==> src/rtl/cic_decimator.sv <==
// cic_decimator: multi-channel N-stage CIC decimator, 1-bit PDM in, PCM words out.
// Integrators run at the PDM strobe rate. Once per R input bits a frame token
// travels through a tap register, N comb stages and a shift/saturate output stage.
// Ports:
//   clk, reset  system clock; synchronous active-high reset
//   pdm_valid   strobe: pdm_in carries one new bit per channel
//   pdm_in      PDM bits, bit c = channel c
//   pcm_valid   pcm_data holds an undelivered sample
//   pcm_ready   consumer accepts when pcm_valid && pcm_ready
//   pcm_data    signed PCM samples, channel c at [c*OW +: OW]
//   overrun     one-cycle pulse when an unaccepted sample is overwritten
module cic_decimator #(
    parameter int unsigned CH     = 2,
    parameter int unsigned N      = 3,
    parameter int unsigned LOG2R  = 6,
    parameter int unsigned OW     = 16,
    parameter bit          INVERT = 1'b1
) (
    input  logic             clk,
    input  logic             reset,
    input  logic             pdm_valid,
    input  logic [CH-1:0]    pdm_in,
    output logic             pcm_valid,
    input  logic             pcm_ready,
    output logic [CH*OW-1:0] pcm_data,
    output logic             overrun
);
    localparam int unsigned ACC_W = N * LOG2R + 2;
    localparam int unsigned SH    = N * LOG2R - OW + 1;

    typedef logic signed [ACC_W-1:0] acc_t;

    localparam acc_t ONE       = acc_t'(1);
    localparam acc_t MINUS_ONE = acc_t'(-1);
    localparam acc_t SAT_MAX   = acc_t'((1 << (OW - 1)) - 1);
    localparam acc_t SAT_MIN   = acc_t'(-(1 << (OW - 1)));

    acc_t             integ_q [CH][N];
    acc_t             integ_d [CH][N];
    acc_t             tap_q   [CH];
    acc_t             tap_d   [CH];
    acc_t             comb_q  [CH][N];
    acc_t             comb_d  [CH][N];
    acc_t             prev_q  [CH][N];
    acc_t             prev_d  [CH][N];
    acc_t             comb_x  [CH][N];
    acc_t             shifted [CH];
    logic [LOG2R-1:0] phase_q, phase_d;
    logic             frame_q, frame_d;
    logic [N:0]       tok_q, tok_d;
    logic [CH*OW-1:0] pcm_data_q, pcm_data_d;
    logic             pcm_valid_q, pcm_valid_d;
    logic             overrun_q, overrun_d;

    // Comb stage inputs (tap feeds stage 0) and the scaled output of the last comb.
    always_comb begin
        for (int c = 0; c < CH; c++) begin
            comb_x[c][0] = tap_q[c];
            for (int k = 1; k < N; k++) begin
                comb_x[c][k] = comb_q[c][k-1];
            end
            shifted[c] = comb_q[c][N-1] >>> SH;
        end
    end

    // Next-state logic for integrators, decimation, comb pipe and output handshake.
    always_comb begin
        integ_d     = integ_q;
        tap_d       = tap_q;
        comb_d      = comb_q;
        prev_d      = prev_q;
        phase_d     = phase_q;
        frame_d     = 1'b0;
        tok_d       = {tok_q[N-1:0], frame_q};
        pcm_data_d  = pcm_data_q;
        pcm_valid_d = pcm_valid_q && !pcm_ready;
        overrun_d   = 1'b0;

        if (pdm_valid) begin
            phase_d = phase_q + LOG2R'(1);
            frame_d = &phase_q;
            for (int c = 0; c < CH; c++) begin
                integ_d[c][0] = integ_q[c][0] + ((pdm_in[c] ^ INVERT) ? ONE : MINUS_ONE);
                // Each later stage accumulates the previous stage's registered value.
                for (int k = 1; k < N; k++) begin
                    integ_d[c][k] = integ_q[c][k] + integ_q[c][k-1];
                end
            end
        end

        if (frame_q) begin
            for (int c = 0; c < CH; c++) begin
                tap_d[c] = integ_q[c][N-1];
            end
        end

        for (int k = 0; k < N; k++) begin
            if (tok_q[k]) begin
                for (int c = 0; c < CH; c++) begin
                    comb_d[c][k] = comb_x[c][k] - prev_q[c][k];
                    prev_d[c][k] = comb_x[c][k];
                end
            end
        end

        if (tok_q[N]) begin
            pcm_valid_d = 1'b1;
            overrun_d   = pcm_valid_q && !pcm_ready;
            for (int c = 0; c < CH; c++) begin
                if (shifted[c] > SAT_MAX) begin
                    pcm_data_d[c*OW +: OW] = OW'(SAT_MAX);
                end else if (shifted[c] < SAT_MIN) begin
                    pcm_data_d[c*OW +: OW] = OW'(SAT_MIN);
                end else begin
                    pcm_data_d[c*OW +: OW] = OW'(shifted[c]);
                end
            end
        end
    end

    // State registers; reset drops any frame in flight.
    always_ff @(posedge clk) begin
        if (reset) begin
            for (int c = 0; c < CH; c++) begin
                tap_q[c] <= '0;
                for (int k = 0; k < N; k++) begin
                    integ_q[c][k] <= '0;
                    comb_q[c][k]  <= '0;
                    prev_q[c][k]  <= '0;
                end
            end
            phase_q     <= '0;
            frame_q     <= 1'b0;
            tok_q       <= '0;
            pcm_data_q  <= '0;
            pcm_valid_q <= 1'b0;
            overrun_q   <= 1'b0;
        end else begin
            integ_q     <= integ_d;
            tap_q       <= tap_d;
            comb_q      <= comb_d;
            prev_q      <= prev_d;
            phase_q     <= phase_d;
            frame_q     <= frame_d;
            tok_q       <= tok_d;
            pcm_data_q  <= pcm_data_d;
            pcm_valid_q <= pcm_valid_d;
            overrun_q   <= overrun_d;
        end
    end

    assign pcm_data  = pcm_data_q;
    assign pcm_valid = pcm_valid_q;
    assign overrun   = overrun_q;

endmodule
==> config.mk <==
export PLATFORM = asap7
export DESIGN_NAME = cic_decimator
export DESIGN_NICKNAME = d
export VERILOG_FILES = /design/src/rtl/cic_decimator.sv
export SDC_FILE = /design/constraint.sdc
export NUM_CORES = 1
export LEC_CHECK = 0
export BUFFER_PORTS_ARGS = -buffer_cell BUFx2_ASAP7_75t_R
export CORE_UTILIZATION = 40
export CORNER = BC
export CTS_CLUSTER_SIZE = 24
export DETAILED_ROUTE_END_ITERATION = 7
export PLACE_DENSITY = 0.67
export SYNTH_ARGS = -nofsm -noshare
export SYNTH_HDL_FRONTEND = slang
export SYNTH_SLANG_ARGS = --single-unit
==> constraint.sdc <==
# times in ps, capacitances in fF
create_clock -name clk -period 570 [get_ports clk]
set_input_delay 142.5 -clock clk [delete_from_list [all_inputs] [get_ports clk]]
set_output_delay 142.5 -clock clk [all_outputs]
set_load 2 [all_outputs]
==> results.cfg <==
[setup_path]
cpMaxStageDelayCell = INVx1
required_ps = 635
cp_cell_sequence = BUFx2 > INVx1 > AO21x2 > AO22x2 > OR4x1 > OR5x1 > OA21x2 > XOR2x2 > AND2x4
cp_max_fo = 28
worst_path_largest_cell_delay_ps = 63
worst_setup_path_end_kind = flop
cp_top_family = buffers and inverters
path_class = input port to flop
startpoint_type = input port
arrival_ps = 428
r2r-start = integ_q[100]$_SDFFE_PP0P_
startpoint = pdm_in[0]
crit_buf_inv = 2

[run]
cap_violations = 0

[yosys]
synthCells = 3661
yosysSeqAreaShare_pct = 27.9
yosysUniqueCellTypes = 46
synth.avg_cell_area_um2 = 0.125
synthFlopType = DFFHQNx1
syn_nets = 3677
netlist_area_um2 = 458
ys_warn_count = 1
async_flop_share_pct = 0
ys_ff_latch = 439

[route]
drc = 0
drt-total-wl_mm = 7.58
ant_nets = 0
routedWlPerCell_um = 1.98
drt-initial-drc-count = 706
vias = 29300
routed_via_density = 7.65
drtPass1Iterations = 4

[placement]
routabilityCongestion = 0.569
port_buffers = 39
place_ws_ps = 130
dp_hpwl_mm = 5.58

[grt]
overflow = 0
grt_pass1_vias = 26500
track_usage_pct = 7.01
use_m4_pct = 0.880
grt_use_m2_pct = 17.6
m3_usage_pct = 14.6
grt_first_pass_wirelength_mm = 12.5
grt_busiest_layer = M2
grt_max_degree = 81

[layout]
layout-drive-gt1-share_pct = 41.1
postLayoutCoreUtil_pct = 40.8
syn_to_final_growth_pct = 1.52
antenna_cells = 0
fillers = 5513
seq_area_um2 = 128
multiInputGateArea_um2 = 299
nets = 3522

[min_path]
min_from = pcm_data[18]$_SDFFE_PP0P_
hp-class = flop to flop

[clocking]
clock_path_buffers = 3
cts_setup_buffers = 0
htree_levels = 1
cts_tree = built
cts_hold_buf = 0
numCtsBuffers = 25
clkSinkCount = 439
cts-root-buf = BUFx8
clock_latency_ps = 75
clk_pin_slew_ps = 13
post_cts_resized = 0

[sta]
setup_tns_ps = 0
tightest_slew_ps = 155
drv_slew = 0
hold_viol = 0
setup_slack_ps = 206
rsz0062_at_grt = false
worst_slew_margin_rel_pct = 51.4
setup_violations = 0
finClkSkew_ps = 8.02
timing.fmax_mhz = 2750
fin_crit_sh_pct = 63.8
fin_crit_ps = 364

[status]
status = finished clean

[power]
p_leak_nw = 345
vdd_drop_max_v = 0.00360
power_mw = 2.81
p_per_area_mw_per_mm2 = 6030

[floorplan]
io_pins = 40
core_area_mm2 = 0.00114
dieHeight_um = 35.9
rows = 125
initial_core_util_pct = 40.2
die_w_um = 35.9
dieArea_mm2 = 0.00129
[state kept, by name (all words and copies together) (netlist names)]
signal / flops
phase_q: 6
prev_q: 120
tok_q: 4
frame_q: 1
comb_x: 40
pcm_valid: 1
overrun: 1
pcm_data: 32
comb_q: 114
integ_q: 120
[cells in the mapped netlist, drive strengths merged (7+ instances only)]
cell type	number	area share, %
OAI22	23	0.73
MAJ	92	2.6
AOI211	21	0.80
OR4	50	1.1
AND3	134	2.6
XOR2	127	4.4
BUF	240	4.0
OA211	280	7.1
FA	10	0.45
AND2	232	4.4
AO221	14	0.45
DFFHQN	439	28
OA22	8	0.25
OR3	90	1.7
INV	294	2.8
OR2	129	2.5
OAI21	102	2.6
AOI21	95	2.4
AND5	8	0.20
OR5	23	0.59
NAND2	390	7.4
AND4	55	1.2
AO32	20	0.51
OA31	7	0.33
NAND3	14	0.49
NOR2	98	1.9
XNOR2	261	9.2
AO21	155	3.0
OA21	193	4.3
AO22	23	0.66
NOR3	9	0.31
[path summary, 6_finish.rpt]
kind,end,slack (ps),cells past startpoint
worst max register to register,integ_q[118]$_SDFFE_PP0P_,240,10
worst min register to register,pcm_data[18]$_SDFFE_PP0P_,35,1
worst min-delay path,pcm_data[18]$_SDFFE_PP0P_,35,1
worst max-delay path,integ_q[118]$_SDFFE_PP0P_,206,9
[stage by stage]
| stage | std cells | hold slack (ps) | area, um2 |
|---|---|---|---|
| floorplan | 3661 | 34.0 | 458 |
| global placement | 3792 | 34.8 | 454 |
| detailed placement | 3792 | 35.0 | 454 |
| CTS | 3835 | 35.2 | 465 |
| global route | 3835 | 35.6 | 465 |
| finish | 3835 | 34.8 | 465 |
[layout by cell type (no fill, tap or decap), types with 95 or more instances in the layout]
master / netlist / final
DFFHQNx1: 439 / 435
AOI21x1: 95 / 95
OAI21x1: 102 / 102
NAND2x1: 390 / 390
AND2x2: 231 / 231
OR2x2: 129 / 129
AO21x1: 152 / 152
XOR2x2: 127 / 127
OA21x2: 193 / 193
OA211x2: 280 / 280
XNOR2x2: 248 / 248
INVx1: 294 / 292
AND3x1: 133 / 133
NOR2x1: 98 / 98
[power by group]
| part | switching (mW) | internal, mW | total [mW] |
|---|---|---|---|
| Sequential | 0.120 | 1.22 | 1.34 |
| Clock | 0.417 | 0.544 | 0.962 |
| Combinational | 0.215 | 0.287 | 0.502 |
[logic make-up (layout without fill, tap and decap cells)]
kind of cell,Yosys count,after routing,synth area share (%)
adder cells (fa/ha/maj),102,102,3.08
flip-flops,439,439,27.9
AO/OA/AOI/OAI,966,966,24.2
AND/OR/NAND/NOR,1232,1232,24.4
XOR/XNOR,388,388,13.6
buffers and inverters,534,395,6.77
[per-layer routing]
layer | part of all wire, % | wire length (um)
M2 | 45 | 3430
M3 | 50 | 3760
M4 | 3.9 | 294
M5 | 1.3 | 96
M6 | 0 | 0
M7 | 0 | 0
[layout make-up]
type                       instances  share of cell area (%)
timing repair buffer              58                    1.03
tap                              313                    1.96
multi-input combinational       2688                    64.3
clock buffer                      43                    2.38
sequential                       439                    27.5
inverter                         294                    2.77
Note: power is estimated with default switching activity, not from simulation.
